$ cat config.mk
export PLATFORM = asap7
export DESIGN_NAME = tx_frame_scheduler_flat
export DESIGN_NICKNAME = d
export VERILOG_FILES = /design/src/rtl/tx_frame_scheduler_pkg.sv /design/src/rtl/tx_frame_scheduler_if.sv /design/src/rtl/tx_frame_scheduler_rr_arbiter.sv /design/src/rtl/tx_frame_scheduler.sv /design/src/flat_wrapper.sv
export SDC_FILE = /design/constraint.sdc
export NUM_CORES = 1
export LEC_CHECK = 0
export ABC_AREA = 0
export BUFFER_PORTS_ARGS = -buffer_cell BUFx2_ASAP7_75t_R
export CAP_MARGIN = 20
export CORE_UTILIZATION = 57
export CORNER = TC
export DETAILED_ROUTE_END_ITERATION = 6
export PLACE_DENSITY = 0.87
export REMOVE_ABC_BUFFERS = 1
export SLEW_MARGIN = 10
export SYNTH_ARGS = -nofsm -noshare
export SYNTH_HDL_FRONTEND = slang
export SYNTH_SLANG_ARGS = --single-unit
export TNS_END_PERCENT = 10
$ cat constraint.sdc
# times in ps, capacitances in fF
create_clock -name clk -period 690 [get_ports clk]
set_clock_uncertainty 5 [all_clocks]
set_input_delay 0 -clock clk [delete_from_list [all_inputs] [get_ports clk]]
set_output_delay 0 -clock clk [all_outputs]
set_load 10 [all_outputs]
$ cat src/rtl/tx_frame_scheduler_pkg.sv
// Shared definitions for tx_frame_scheduler: default sizes, FSM encoding, tx word width.
// Optional: define TX_PARITY_EN to append an even-parity LSB to every tx word.
`ifndef TX_FRAME_SCHEDULER_PKG_SV
`define TX_FRAME_SCHEDULER_PKG_SV

package tx_frame_scheduler_pkg;
  localparam int NCH_DEF = 4;
  localparam int DW_DEF  = 12;
  localparam int IDW_DEF = 2;
  localparam logic [DW_DEF-1:0] IDLE_WORD_DEF = '1;

  typedef enum logic {
    ST_WAIT  = 1'b0,
    ST_ARMED = 1'b1
  } state_t;

`ifdef TX_PARITY_EN
  localparam int PAR_W = 1;
`else
  localparam int PAR_W = 0;
`endif
endpackage

`define TFS_TXW(idw, dw) ((idw) + (dw) + tx_frame_scheduler_pkg::PAR_W)

`endif

$ cat src/rtl/tx_frame_scheduler_if.sv
// Bus between the ADC capture blocks, the scheduler and the serial transmitter.
// tx_data width grows by one bit when TX_PARITY_EN is defined.
interface tx_frame_scheduler_if #(
  parameter int NCH = tx_frame_scheduler_pkg::NCH_DEF,
  parameter int DW  = tx_frame_scheduler_pkg::DW_DEF,
  parameter int IDW = tx_frame_scheduler_pkg::IDW_DEF
);
  localparam int TXW = `TFS_TXW(IDW, DW);

  logic              st;
  logic [NCH-1:0]    req;
  logic [NCH*DW-1:0] din;
  logic [NCH-1:0]    ack;
  logic [TXW-1:0]    tx_data;
  logic              tx_load;
  logic              tx_idle;
  logic [15:0]       frame_cnt;

  modport master (
    input  st, req, din,
    output ack, tx_data, tx_load, tx_idle, frame_cnt
  );

  modport slave (
    output st, req, din,
    input  ack, tx_data, tx_load, tx_idle, frame_cnt
  );
endinterface

$ cat src/rtl/tx_frame_scheduler_rr_arbiter.sv
// Combinational round-robin pick: first set req at or above ptr, wrapping NCH-1 -> 0.
module rr_arbiter
  import tx_frame_scheduler_pkg::*;
#(
  parameter int NCH = NCH_DEF,
  parameter int IDW = IDW_DEF
) (
  input  logic [NCH-1:0] req,
  input  logic [IDW-1:0] ptr,
  output logic [IDW-1:0] grant,
  output logic           valid
);
  logic [IDW-1:0] cand [NCH];

  // cand[k] is the channel k places after the pointer
  for (genvar gi = 0; gi < NCH; gi++) begin : g_cand
    logic [IDW:0] sum;
    assign sum = {1'b0, ptr} + (IDW+1)'(gi);
    assign cand[gi] = (sum >= (IDW+1)'(NCH)) ? IDW'(sum - (IDW+1)'(NCH)) : sum[IDW-1:0];
  end

  always_comb begin
    grant = '0;
    valid = 1'b0;
    for (int i = NCH - 1; i >= 0; i--) begin
      if (req[cand[i]]) begin
        grant = cand[i];
        valid = 1'b1;
      end
    end
  end
endmodule

$ cat src/rtl/tx_frame_scheduler.sv
// Round-robin scheduler sharing one serial tx frame slot between NCH ADC channels.
// Optional: TX_PARITY_EN appends an even-parity LSB to tx_data.
module tx_frame_scheduler
  import tx_frame_scheduler_pkg::*;
#(
  parameter int NCH = NCH_DEF,
  parameter int DW  = DW_DEF,
  parameter int IDW = IDW_DEF,
  parameter logic [DW-1:0] IDLE_WORD = '1
) (
  input logic clk,
  input logic rst,
  tx_frame_scheduler_if.master bus
);
  localparam int TXW = `TFS_TXW(IDW, DW);

  function automatic logic [TXW-1:0] make_word(input logic [IDW-1:0] id, input logic [DW-1:0] sample);
`ifdef TX_PARITY_EN
    return {id, sample, ^{id, sample}};
`else
    return {id, sample};
`endif
  endfunction

  localparam logic [TXW-1:0] IDLE_FRAME = make_word({IDW{1'b1}}, IDLE_WORD);

  state_t         state_reg;
  logic [IDW-1:0] ptr_reg;
  logic [IDW-1:0] grant_reg;
  logic [DW-1:0]  sample_reg;
  logic [NCH-1:0] ack_reg;
  logic           load_reg;
  logic           idle_reg;
  logic [TXW-1:0] data_reg;
  logic [15:0]    frame_cnt_reg;
  logic [15:0]    frame_cnt_next;
  logic           load_now;

  logic [IDW-1:0] arb_grant;
  logic           arb_valid;
  logic [DW-1:0]  sample_ch [NCH];

  for (genvar gi = 0; gi < NCH; gi++) begin : g_slice
    assign sample_ch[gi] = bus.din[gi*DW +: DW];
  end

  rr_arbiter #(
    .NCH (NCH),
    .IDW (IDW)
  ) u_arb (
    .req   (bus.req),
    .ptr   (ptr_reg),
    .grant (arb_grant),
    .valid (arb_valid)
  );

  assign load_now       = (state_reg == ST_ARMED) && bus.st && bus.req[grant_reg];
  assign frame_cnt_next = frame_cnt_reg + {15'd0, load_now};

  always_ff @(posedge clk) begin
    if (rst) begin
      state_reg  <= ST_WAIT;
      ptr_reg    <= '0;
      grant_reg  <= '0;
      sample_reg <= '0;
      ack_reg    <= '0;
      load_reg   <= 1'b0;
      idle_reg   <= 1'b0;
      data_reg   <= IDLE_FRAME;
    end else begin
      ack_reg  <= '0;
      load_reg <= 1'b0;
      idle_reg <= 1'b0;
      case (state_reg)
        ST_WAIT: begin
          // A frame start in WAIT is always idle; arbitration takes its own cycle
          if (bus.st) begin
            idle_reg <= 1'b1;
            data_reg <= IDLE_FRAME;
          end else if (arb_valid) begin
            grant_reg  <= arb_grant;
            sample_reg <= sample_ch[arb_grant];
            state_reg  <= ST_ARMED;
          end
        end
        ST_ARMED: begin
          if (!bus.req[grant_reg]) begin
            state_reg <= ST_WAIT;
            if (bus.st) begin
              idle_reg <= 1'b1;
              data_reg <= IDLE_FRAME;
            end
          end else if (bus.st) begin
            load_reg  <= 1'b1;
            ack_reg   <= NCH'(1) << grant_reg;
            data_reg  <= make_word(grant_reg, sample_reg);
            ptr_reg   <= (grant_reg == IDW'(NCH - 1)) ? '0 : grant_reg + 1'b1;
            state_reg <= ST_WAIT;
          end
        end
        default: state_reg <= ST_WAIT;
      endcase
    end
  end

  always_ff @(posedge clk) begin
    if (rst) frame_cnt_reg <= '0;
    else     frame_cnt_reg <= frame_cnt_next;
  end

  assign bus.ack       = ack_reg;
  assign bus.tx_load   = load_reg;
  assign bus.tx_idle   = idle_reg;
  assign bus.tx_data   = data_reg;
  assign bus.frame_cnt = frame_cnt_reg;
endmodule

$ cat src/flat_wrapper.sv
// flat-port wrapper written by rule: the top's interface ports become plain ports
module tx_frame_scheduler_flat import tx_frame_scheduler_pkg::*;
#(
  parameter int NCH = NCH_DEF,
  parameter int DW  = DW_DEF,
  parameter int IDW = IDW_DEF,
  parameter logic [DW-1:0] IDLE_WORD = '1
)
  (clk, rst, bus_st, bus_req, bus_din, bus_ack, bus_tx_data, bus_tx_load, bus_tx_idle, bus_frame_cnt);
  tx_frame_scheduler_if #(.NCH(NCH), .DW(DW), .IDW(IDW)) bus_i ();
  input logic clk;
  input logic rst;
  input wire logic [$bits(bus_i.st)-1:0] bus_st;
  input wire logic [$bits(bus_i.req)-1:0] bus_req;
  input wire logic [$bits(bus_i.din)-1:0] bus_din;
  output wire logic [$bits(bus_i.ack)-1:0] bus_ack;
  output wire logic [$bits(bus_i.tx_data)-1:0] bus_tx_data;
  output wire logic [$bits(bus_i.tx_load)-1:0] bus_tx_load;
  output wire logic [$bits(bus_i.tx_idle)-1:0] bus_tx_idle;
  output wire logic [$bits(bus_i.frame_cnt)-1:0] bus_frame_cnt;
  assign bus_i.st = bus_st;
  assign bus_i.req = bus_req;
  assign bus_i.din = bus_din;
  assign bus_ack = bus_i.ack;
  assign bus_tx_data = bus_i.tx_data;
  assign bus_tx_load = bus_i.tx_load;
  assign bus_tx_idle = bus_i.tx_idle;
  assign bus_frame_cnt = bus_i.frame_cnt;
  tx_frame_scheduler #(.NCH(NCH), .DW(DW), .IDW(IDW), .IDLE_WORD(IDLE_WORD)) u_core (.clk(clk), .rst(rst), .bus(bus_i));
endmodule
# Yosys cells after proc, flatten, opt, wreduce, memory -nomap -nowiden
# Index checks and enable logic that the tools add are counted.
# op_classes
n_lt_le_gt_ge	10
multipliers	0
bitwise	4
n_eq_ne	2
reduce_logical	6
n_shift	1
mux	38
div	0
add_sub_neg	9
# op_table
cell	n
14-bit 2-to-1 mux	3
14-bit case mux with 2 select lines	1
12-bit binary-select mux with 2-bit select	1
12-bit 2-to-1 mux	2
2-bit 2-to-1 mux	9
16-bit by 1-bit adder with 16-bit output	1
2-bit by 3-bit less-than comparator with 1-bit output (second input constant)	5
1-bit 2-to-1 mux	15
3-bit >= comparator (second input constant)	4
1-bit binary-select mux with 2-bit select	5
2-bit by 1-bit subtractor with 2-bit output (second input constant)	4
2-bit by 2-bit adder with 3-bit output (second input constant)	2
3-bit AND reduction	2
1-bit case mux with 2 select lines	2
4-bit OR reduction	1
1-bit by 2-bit << shifter with 4-bit output (first input constant)	1
2-bit by 1-bit adder with 3-bit output (second input constant)	1
2-bit by 3-bit >= comparator with 1-bit output (second input constant)	1
3-bit != test (second input constant)	1
1-bit inverter	3
2-bit inverter with 3-bit output	1
3-bit OR reduction	1
2-bit by 1-bit adder with 2-bit output (second input constant)	1
2-bit equality test (second input constant)	1
1-bit logical AND	2
# totals
romBits	0
inputBits	55
memories	0
latch_bits	0
reg_bits	53
ram_bits	0

# Longest topological paths before layout
# Gate-level depths: netlist of the first run.
# logic_depth
depth_word	13
ltp_mapped	9
depth_no_buf	6

# Cells and area by module
# A second synthesis of the first run with hierarchy kept.
# unflattened
hier_cells	366
hier_area_um2	43.113
# modules_own_cells
module	area_each_um2	instances	cells_each
tx_frame_scheduler	41.830	1	352
rr_arbiter	1.283	1	14

# Least setup slack after synthesis of the first run
# No wires, ideal clock.
# synth_timing
kind	flip-flop to flip-flop
startpoint	register u_core.frame_cnt_reg[4] (netlist: u_core.bus.frame_cnt[4])
endpoint	register u_core.frame_cnt_reg[12] (netlist: u_core.bus.frame_cnt[12])
t_arrival_ps	292.1
required_ps	669.8
path_stages_with_launch	7
synth_period_minus_slack_ps	312.3
setup_slack_ps	377.7
n_path_buf	0
cell_sequence	DFFHQNx1 OR4x1 OR5x1 OR5x1 OR3x1 XNOR2x1 AND2x4
# synth_between
elab_chain_cells	1
# synth_rtl
element	line_no	rtl
from (decl)	tx_frame_scheduler.sv:35	logic [15:0] frame_cnt_reg;
from (signal assigned)	tx_frame_scheduler.sv:108	else frame_cnt_reg <= frame_cnt_next;
16-bit by 1-bit adder with 16-bit output	tx_frame_scheduler.sv:58	assign frame_cnt_next = frame_cnt_reg + {15'd0, load_now};
# No other way between the ends.
# A chain may end at the register's enable or synchronous reset.

# Final worst setup path of the first run
# layout_timing
startpoint	register u_core.grant_reg[1]
endpoint	register u_core.ack_reg[3] (netlist: u_core.bus.ack[3])
# layout_between
elab_chain_cells	4
# layout_rtl
element	line_no	rtl
from (decl)	tx_frame_scheduler.sv:29	logic [IDW-1:0] grant_reg;
from (signal assigned)	tx_frame_scheduler.sv:81	grant_reg <= arb_grant;
1-bit binary-select mux with 2-bit select	tx_frame_scheduler.sv:87	if (!bus.req[grant_reg]) begin
1-bit 2-to-1 mux (not written as such)	tx_frame_scheduler.sv:87	
1-bit inverter (no source line)	--	
4-bit OR reduction (no source line)	--	
to (signal assigned)	tx_frame_scheduler.sv:95	ack_reg <= NCH'(1) << grant_reg;
to (decl)	tx_frame_scheduler.sv:31	logic [NCH-1:0] ack_reg;
# Parallel ways exist; a longest one is shown, timed or not. The select of a mux whose other input is x is not followed.

==> flow_summary.yaml, run 1 <==
critical_path:
  cp.required_ps: 733
  r2r_end: "u_core.bus.ack[3]"
  path_class: "reg -> reg"
  arrival_ps: 423
  cp_max_fo: 19
  worstSetupStartpointType: "flip-flop"
  rr_worst_depth: 6
  r2r-start: "u_core.grant_reg[1]"
  cp-end-kind: "flip-flop"
  reg2reg_setup_slack_ps: 310
  slowest_stage: "AND3x1"
  worstPathCellList: "INVx1, OA211x2, OR3x1, INVx1, AND3x1, AND3x1"
  cpPeakStageDelay_ps: 99
run:
  drv_cap: 0
floorplan:
  start_util_pct: 58.5
  num_rows: 30
  core-area_sq_um: 66.5
  die_w_microns: 10.3
  dieArea_sq_um: 105
  dieHeight_microns: 10.3
  io-pin-count: 91
hold_path:
  hold_path.class: "in -> reg"
  min-delay-start: "bus_din[38]"
  whs_endpoint: "u_core.sample_reg[2]"
  holdPathStages: 4
routing:
  viasPerCell: 6.39
  drt-wirelength-per-cell_microns: 1.65
  drc_errors: 0
  vias: 3259
  detail-route-antenna-nets: 0
  firstDrtPassIters: 4
  drt_iter0_drc: 81
  wirelength_microns: 843
power:
  power_uw: 188
  p_per_area_nw_per_um2: 3690
  vdd_ir_drop_max_mv: 1.25
  p_leak_uw: 0.0473
global_route:
  grt.overflow.total: 0
  grt_max_degree: 30
  grt_pass1_vias: 3139
  track_usage_pct: 9.77
  grt_first_pass_wirelength_microns: 1380
clocking:
  clockBufferDepth: 2
  postCtsHoldBufs: 53
  clkSinkCount: 53
  cts-buffers-inserted: 5
  clock_latency_ps: 61
  root_buffer: "BUFx2"
  path_clk_slew_ps: 52
  h-tree-depth: 2
  postCtsSetupBuffers: 0
  cts_tree: "built"
  cts.repair.resized: 0
layout:
  drive_gt1_share_pct: 51.3
  nets: 504
  antenna_cells: 0
  stdcell_area_sq_um: 51.1
  area_growth_pct: 31.3
  largest_register_ffs: 16
placed_design:
  pre_cts_ws_ps: 318
  place.gp.congestion: 0.553
  placed_area_sq_um: 46.0
  hpwlAfterDp_microns: 607
  io_buffer_count: 90
timing:
  fin_crit_ps: 380
  period_share_pct: 55.1
  slew_violations: 0
  setup-tns-final_ps: 0
  hold_slack_ps: 1.30
  setup_violations: 0
  rsz0062_at_grt: "no"
  setup_slack_ps: 310
  max_freq_mhz: 2630
  finalHoldViolCount: 0
  tightest_slew_ps: 192
  slew-limit-headroom_pct: 40.1
synth:
  netlist_area_sq_um: 38.9
  ys_types: 27
  yosys_register_bits: 53
  syn_area_per_cell_sq_um: 0.126
  ys_warn_count: 1
  ys_seq_area_share_pct: 39.7
  synthCells: 308
outcome:
  outcome: "finished clean"
[cell families after synthesis]
kind of cell,synth area share (%)
compound gates,21.3
simple gates,27.4
buf+inv,8.13
flops,39.7
xor+xnor,3.37
[per-stage QoR]
stage,instances,utilization (%)
6_report,510,76.8
5_1_grt,510,76.8
4_1_cts,504,76.2
3_5_place_dp,443,69.2
3_3_place_gp,443,69.2
2_1_floorplan,293,-
[Yosys cell counts]
library cell | count | area (sq um)
XNOR2x2 | 5 | 0.802
OR3x1 | 13 | 1.14
NOR2x1 | 10 | 0.875
OR2x2 | 6 | 0.525
BUFx3 | 2 | 0.175
OR5x1 | 3 | 0.350
AND2x2 | 41 | 3.59
BUFx2 | 12 | 0.875
INVx1 | 45 | 1.97
OR4x1 | 9 | 0.919
OAI21x1 | 4 | 0.467
DFFHQNx1 | 53 | 15.5
BUFx6f | 1 | 0.146
AND3x1 | 20 | 1.75
AOI21x1 | 4 | 0.467
OA211x2 | 16 | 1.87
AOI22x1 | 14 | 2.04
NAND3x1 | 1 | 0.160
OA21x2 | 1 | 0.102
XOR2x2 | 1 | 0.160
AO221x1 | 6 | 0.875
NAND2x1 | 14 | 1.22
XNOR2x1 | 2 | 0.350
AOI221x1 | 1 | 0.204
AND2x4 | 1 | 0.146
AO21x1 | 20 | 1.75
AO222x2 | 3 | 0.525
[cell usage in the layout, fill, tap and decap left out]
cell,n
BUFx10,1
OR4x1,9
BUFx2,154
AND2x4,1
AO21x1,20
INVx1,45
AOI21x1,4
AO222x2,3
AND2x2,41
NAND2x1,14
AO221x1,6
OR5x1,3
OA21x2,1
XNOR2x2,5
OA211x2,16
NAND3x1,1
NOR2x1,10
OR2x2,6
AOI22x1,14
AOI221x1,1
INVx5,2
XNOR2x1,2
OAI21x1,4
DFFHQNx1,53
OR3x1,13
XOR2x2,1
AND3x1,20
[power by group]
part | leakage, uW | total [uW] | switching (uW) | internal (uW)
sequential | 0.0116 | 99.2 | 4.00 | 95.2
combinational | 0.0348 | 43.0 | 20.1 | 22.9
clock | 0.000904 | 46.1 | 30.6 | 15.5
[layer usage]
| layer | global-route usage [%] | vias to the layer above | routed length, microns |
|---|---|---|---|
| M1 | - | 1325 | - |
| M2 | 20.9 | 1632 | 295 |
| M3 | 18.8 | 234 | 406 |
| M4 | 3.29 | 66 | 81 |
| M5 | 4.95 | 2 | 60 |
| M6 | 0 | 0 | 0 |
| M7 | 0 | - | 0 |
[layout make-up]
class                           instances  area [sq um]
Timing Repair Buffer                  149          10.9
Inverter                               45          1.97
Clock buffer                            6         0.569
Fill cell                             341          15.4
Tap cell                               60          1.75
Clock inverter                          2         0.204
Multi-Input combinational cell        195          20.3
Sequential cell                        53          15.5
[how the worst max path moves through the flow]
stage | from | to | slack, ps | cells after the start
finish | u_core.grant_reg[1] | u_core.bus.ack[3] | 310 | 6
global placement | u_core.grant_reg[1] | u_core.bus.ack[1] | 326 | 6
CTS | u_core.grant_reg[1] | u_core.bus.ack[3] | 311 | 6
global route | u_core.grant_reg[1] | u_core.bus.ack[3] | 299 | 6
detailed placement | u_core.grant_reg[1] | u_core.bus.ack[3] | 318 | 6
floorplan | u_core.grant_reg[1] | u_core.bus.ack[0] | 348 | 6
[worst max-delay path, delay by kind of cell (launching register included)]
family          cells  cell delay (ps)
simple gates        3              183
compound gates      1               49
buf+inv             2               44
flops               1               82
No activity file was read; power rests on OpenSTA's default activity.
==> inputs of run 2 (changes only) <==
Settings changed: CORE_UTILIZATION 57 to 53, PLACE_DENSITY 0.87 to 0.82.
Clock period 690 ps to 370 ps, I/O delays scaled along.
==> flow_summary.yaml, run 2 (synthesis gave the netlist of run 1 again) <==
timing:
  slew_violations: 0
  fin_crit_ps: 344
  finalHoldViolCount: 0
  period_share_pct: 93.0
  setup_slack_ps: 25.9
  tightest_slew_ps: 185
  max_freq_mhz: 2910
  setup-tns-final_ps: 0
  slew-limit-headroom_pct: 42.2
  rsz0062_at_grt: "no"
  setup_violations: 0
power:
  switching_share_pct: 25.9
  power_uw: 383
  power.switching_uw: 99.0
  p_per_area_nw_per_um2: 7360
  power.share.clock_pct: 30.7
  vdd_ir_drop_max_mv: 2.37
  intPower_uw: 284
  p_seq_share_pct: 48.3
  p_leak_uw: 0.0488
  power_frac_comb_pct: 21.0
layout:
  layout_commonest_cell: "BUFx2"
  regArea_sq_um: 15.5
  stdcell_area_sq_um: 52.0
  final_cell_mix: "BUFx2, DFFHQNx1, INVx1, AND2x2"
  nFillCells: 364
  drive_gt1_share_pct: 51.8
  area_growth_pct: 33.7
  utilization_pct: 72.8
  nets: 508
  multi_input_area_sq_um: 20.3
  largest_register_ffs: 16
  antenna_cells: 0
placed_design:
  hpwlAfterDp_microns: 628
  place.gp.congestion: 0.538
  placed_area_sq_um: 46.6
  pre_cts_ws_ps: 38.2
  io_buffer_count: 90
outcome:
  outcome: "finished clean"
floorplan:
  start_util_pct: 54.5
  num_rows: 31
  dieHeight_microns: 10.6
  io-pin-count: 91
  core-area_sq_um: 71.4
  die_w_microns: 10.6
  dieArea_sq_um: 112
critical_path:
  arrival_ps: 394
  worstSetupStartpointType: "flip-flop"
  cp.required_ps: 420
  path_class: "reg -> reg"
  cp_max_fo: 11
  cp-end-kind: "flip-flop"
  rr_worst_depth: 7
routing:
  drc_errors: 0
  drt-wirelength-per-cell_microns: 1.63
  wl_m4_microns: 92
  m3_length_microns: 391
  m2Wirelength_microns: 293
  wirelength_microns: 840
  viasPerCell: 6.34
  detail-route-antenna-nets: 0
  vias: 3274
  firstDrtPassIters: 4
  drt_iter0_drc: 81
clocking:
  clockBufferDepth: 2
  cts-buffers-inserted: 5
  cts_tree: "built"
  path_clk_slew_ps: 47
  root_buffer: "BUFx2"
  h-tree-depth: 2
  clock_latency_ps: 59
  clkSinkCount: 53
hold_path:
  hold_path.class: "in -> reg"
  holdPathStages: 4
global_route:
  track_usage_pct: 9.33
  grt_first_pass_wirelength_microns: 1360
  grt_pass1_vias: 3109
  grt.overflow.total: 0
  grt_max_degree: 21
run:
  drv_cap: 0
==> run 2: cell types whose count changed in the layout (fill, tap and decap cells not counted), sizes merged <==
cell,before,now
BUF,155,161
INV,47,45
==> run 2: critical path, cell delays in order, from the launching register on <==
cell      delay (ps)
DFFHQNx1          81
INVx1             27
OA211x2           49
OR3x1             44
INVx1             19
AND3x1            60
BUFx6f            39
AOI22x1           14
==> run 2: layout make-up <==
| type | instances | area share, % |
|---|---|---|
| Clock buffer | 8 | 2.33 |
| Inverter | 45 | 3.78 |
| Multi-Input combinational cell | 195 | 39.0 |
| Sequential cell | 53 | 29.7 |
| Tap cell | 62 | 3.48 |
| Timing Repair Buffer | 153 | 21.7 |
==> run 2: final timing paths <==
| kind | startpoint | end | slack, ps |
|---|---|---|---|
| setup / recovery | u_core.grant_reg[1] | u_core.bus.tx_data[4] | 26 |
| setup reg to reg | u_core.grant_reg[1] | u_core.bus.tx_data[4] | 26 |
| hold / removal | bus_din[26] | u_core.sample_reg[2] | 0.7 |
| hold reg to reg | u_core.bus.tx_data[0] | u_core.bus.tx_data[0] | 47 |
==> run 2: what timing repair did <==
| item | in CTS | in global routing |
|---|---|---|
| resized for setup | 0 | 0 |
| hold buffers | 52 | 6 |
| hold endpoints to repair | 17 | 4 |
| setup buffers | 0 | 0 |
==> run 2: per-stage QoR <==
step	hold slack, ps	instances
floorplan	-7.86	293
global placement	21.5	450
detailed placement	21.5	450
CTS	0.608	510
global route	0.179	516
finish	0.704	516
==> run 2: metal layers <==
metal	GRT usage, %	up-vias	part of all wire [%]
M7	0	-	0
M6	0	0	0
M5	4.45	0	7.6
M4	3.40	65	11
M3	18.1	216	47
M2	19.7	1660	35
M1	-	1333	-
==> run 2: power by group through the flow <==
stage,logic [uW],clock network (uW),registers (uW)
floorplan,47.2,0,192
global placement,65.7,0,192
detailed placement,66.2,0,193
CTS,78.8,117,185
global route,83.8,122,185
finish,80.3,117,185
==> inputs of run 3 (changes only) <==
Settings changed: CORE_UTILIZATION 53 to 32, PLACE_DENSITY 0.82 to unset.
==> flow_summary.yaml, run 3 (synthesis gave the netlist of run 1 again) <==
timing:
  setup_slack_ps: 29.6
  finalHoldViolCount: 0
  setup-tns-final_ps: 0
  hold_slack_ps: 1.76
  rsz0062_at_grt: "no"
  fin_crit_ps: 340
  tightest_slew_ps: 189
  max_freq_mhz: 2940
  slew-limit-headroom_pct: 40.8
  setup_violations: 0
  slew_violations: 0
  period_share_pct: 92.0
critical_path:
  endpoint: "u_core.sample_reg[3]"
  cpPeakStageDelay_ps: 77
  cp_max_fo: 20
  crit_path_start: "u_core.ptr_reg[1]"
  cp-end-kind: "flip-flop"
  reg2reg_setup_slack_ps: 30
  worstSetupStartpointType: "flip-flop"
  path_class: "reg -> reg"
  worstPathCellList: "AND2x2, AO21x1, AO221x1, AND2x2, OR3x1, BUFx2, OA211x2"
  crit_family: "compound AO/OA/AOI/OAI gates"
  rr_worst_depth: 7
  cp_num_cells: 7
  r2r_end: "u_core.sample_reg[3]"
  cp.required_ps: 427
  arrival_ps: 397
  r2r-start: "u_core.ptr_reg[1]"
  slowest_stage: "AO221x1"
  timing.critical_path.mode_cell: "AND2x2"
  crit_buf_inv: 1
layout:
  drive_gt1_share_pct: 51.0
  antenna_cells: 0
  final_cell_mix: "BUFx2, DFFHQNx1, INVx1, AND2x2"
  nFillCells: 604
  largest_register_ffs: 16
  area_growth_pct: 33.1
  instances_no_fill: 527
  multi_input_area_sq_um: 20.3
  regArea_sq_um: 15.5
  layout_commonest_cell: "BUFx2"
  stdcell_area_sq_um: 51.8
  nets: 501
global_route:
  track_usage_pct: 6.52
  grt.overflow.total: 0
  grt_pass1_vias: 3083
  grt_first_pass_wirelength_microns: 1410
  grt_max_degree: 21
routing:
  wirelength_microns: 876
  detail-route-antenna-nets: 0
  drc_errors: 0
  viasPerCell: 5.92
  drt-wirelength-per-cell_microns: 1.66
  firstDrtPassIters: 4
  drt_iter0_drc: 39
  vias: 3121
placed_design:
  placed_area_sq_um: 47.2
  place.gp.congestion: 0.526
  hpwlAfterDp_microns: 663
  pre_cts_ws_ps: 48.1
  io_buffer_count: 90
  placed_cells: 470
hold_path:
  hold_path.class: "in -> reg"
outcome:
  outcome: "finished clean"
floorplan:
  die_w_microns: 13.0
  io-pin-count: 91
  dieHeight_microns: 13.0
  dieArea_sq_um: 170
  start_util_pct: 32.9
  num_rows: 40
  core-area_sq_um: 118
clocking:
  clock_latency_ps: 61
  postCtsSetupBuffers: 0
  clockBufferDepth: 2
  clkSinkCount: 53
  cts-buffers-inserted: 5
  h-tree-depth: 2
  path_clk_slew_ps: 31
  root_buffer: "BUFx4"
  postCtsHoldBufs: 45
  cts.repair.resized: 0
  cts_tree: "built"
power:
  p_leak_uw: 0.0479
  vdd_ir_drop_max_mv: 3.61
  p_per_area_nw_per_um2: 7100
run:
  drv_cap: 0
==> run 3: changes by cell type in the layout (fill, tap and decap cells not counted), sizes merged <==
cell	change
BUF	-7
==> run 3: worst min-delay path by stage <==
stage,start,endpoint,slack [ps],depth (start not counted)
after floorplan,rst,u_core.bus.frame_cnt[5],-8,1
after global placement,bus_st,u_core.bus.tx_idle,24,2
after detailed placement,bus_st,u_core.bus.tx_idle,23,2
after CTS,bus_din[27],u_core.sample_reg[3],0.04,4
after global routing,bus_din[24],u_core.sample_reg[0],0.3,4
final,bus_din[31],u_core.sample_reg[7],2,4
==> run 3: tightest hold or removal path: cells and delay by family <==
family	cells	cell delay, ps
buf+inv	1	13
simple gates	2	31
compound gates	1	22
==> run 3: metrics by stage <==
| stage | utilization [%] | power [uW] |
|---|---|---|
| after floorplan | - | 239 |
| after global placement | 39.9 | 259 |
| after detailed placement | 39.9 | 260 |
| after CTS | 43.5 | 369 |
| after global routing | 43.7 | 379 |
| final | 43.7 | 368 |
==> run 3: area by class of cell <==
| type | count | share of cell area (%) |
|---|---|---|
| multi-input cells | 195 | 39.2 |
| flip-flops and latches | 53 | 29.9 |
| repair buffers | 146 | 20.8 |
| well taps | 80 | 4.51 |
| inverters | 45 | 3.80 |
| clock buffers | 8 | 1.91 |
==> run 3: routing by layer <==
metal	vias up	GRT usage (%)	wire length, microns
M4	42	4.02	107
M1	1320	-	-
M3	170	12.7	395
M7	-	0	0
M6	0	0	0
M2	1589	13.5	342
M5	0	1.85	31
==> run 3: power by group <==
part           internal (uW)  switching (uW)
clock network           49.9            54.1
logic                   41.5            37.5
registers                178            6.59
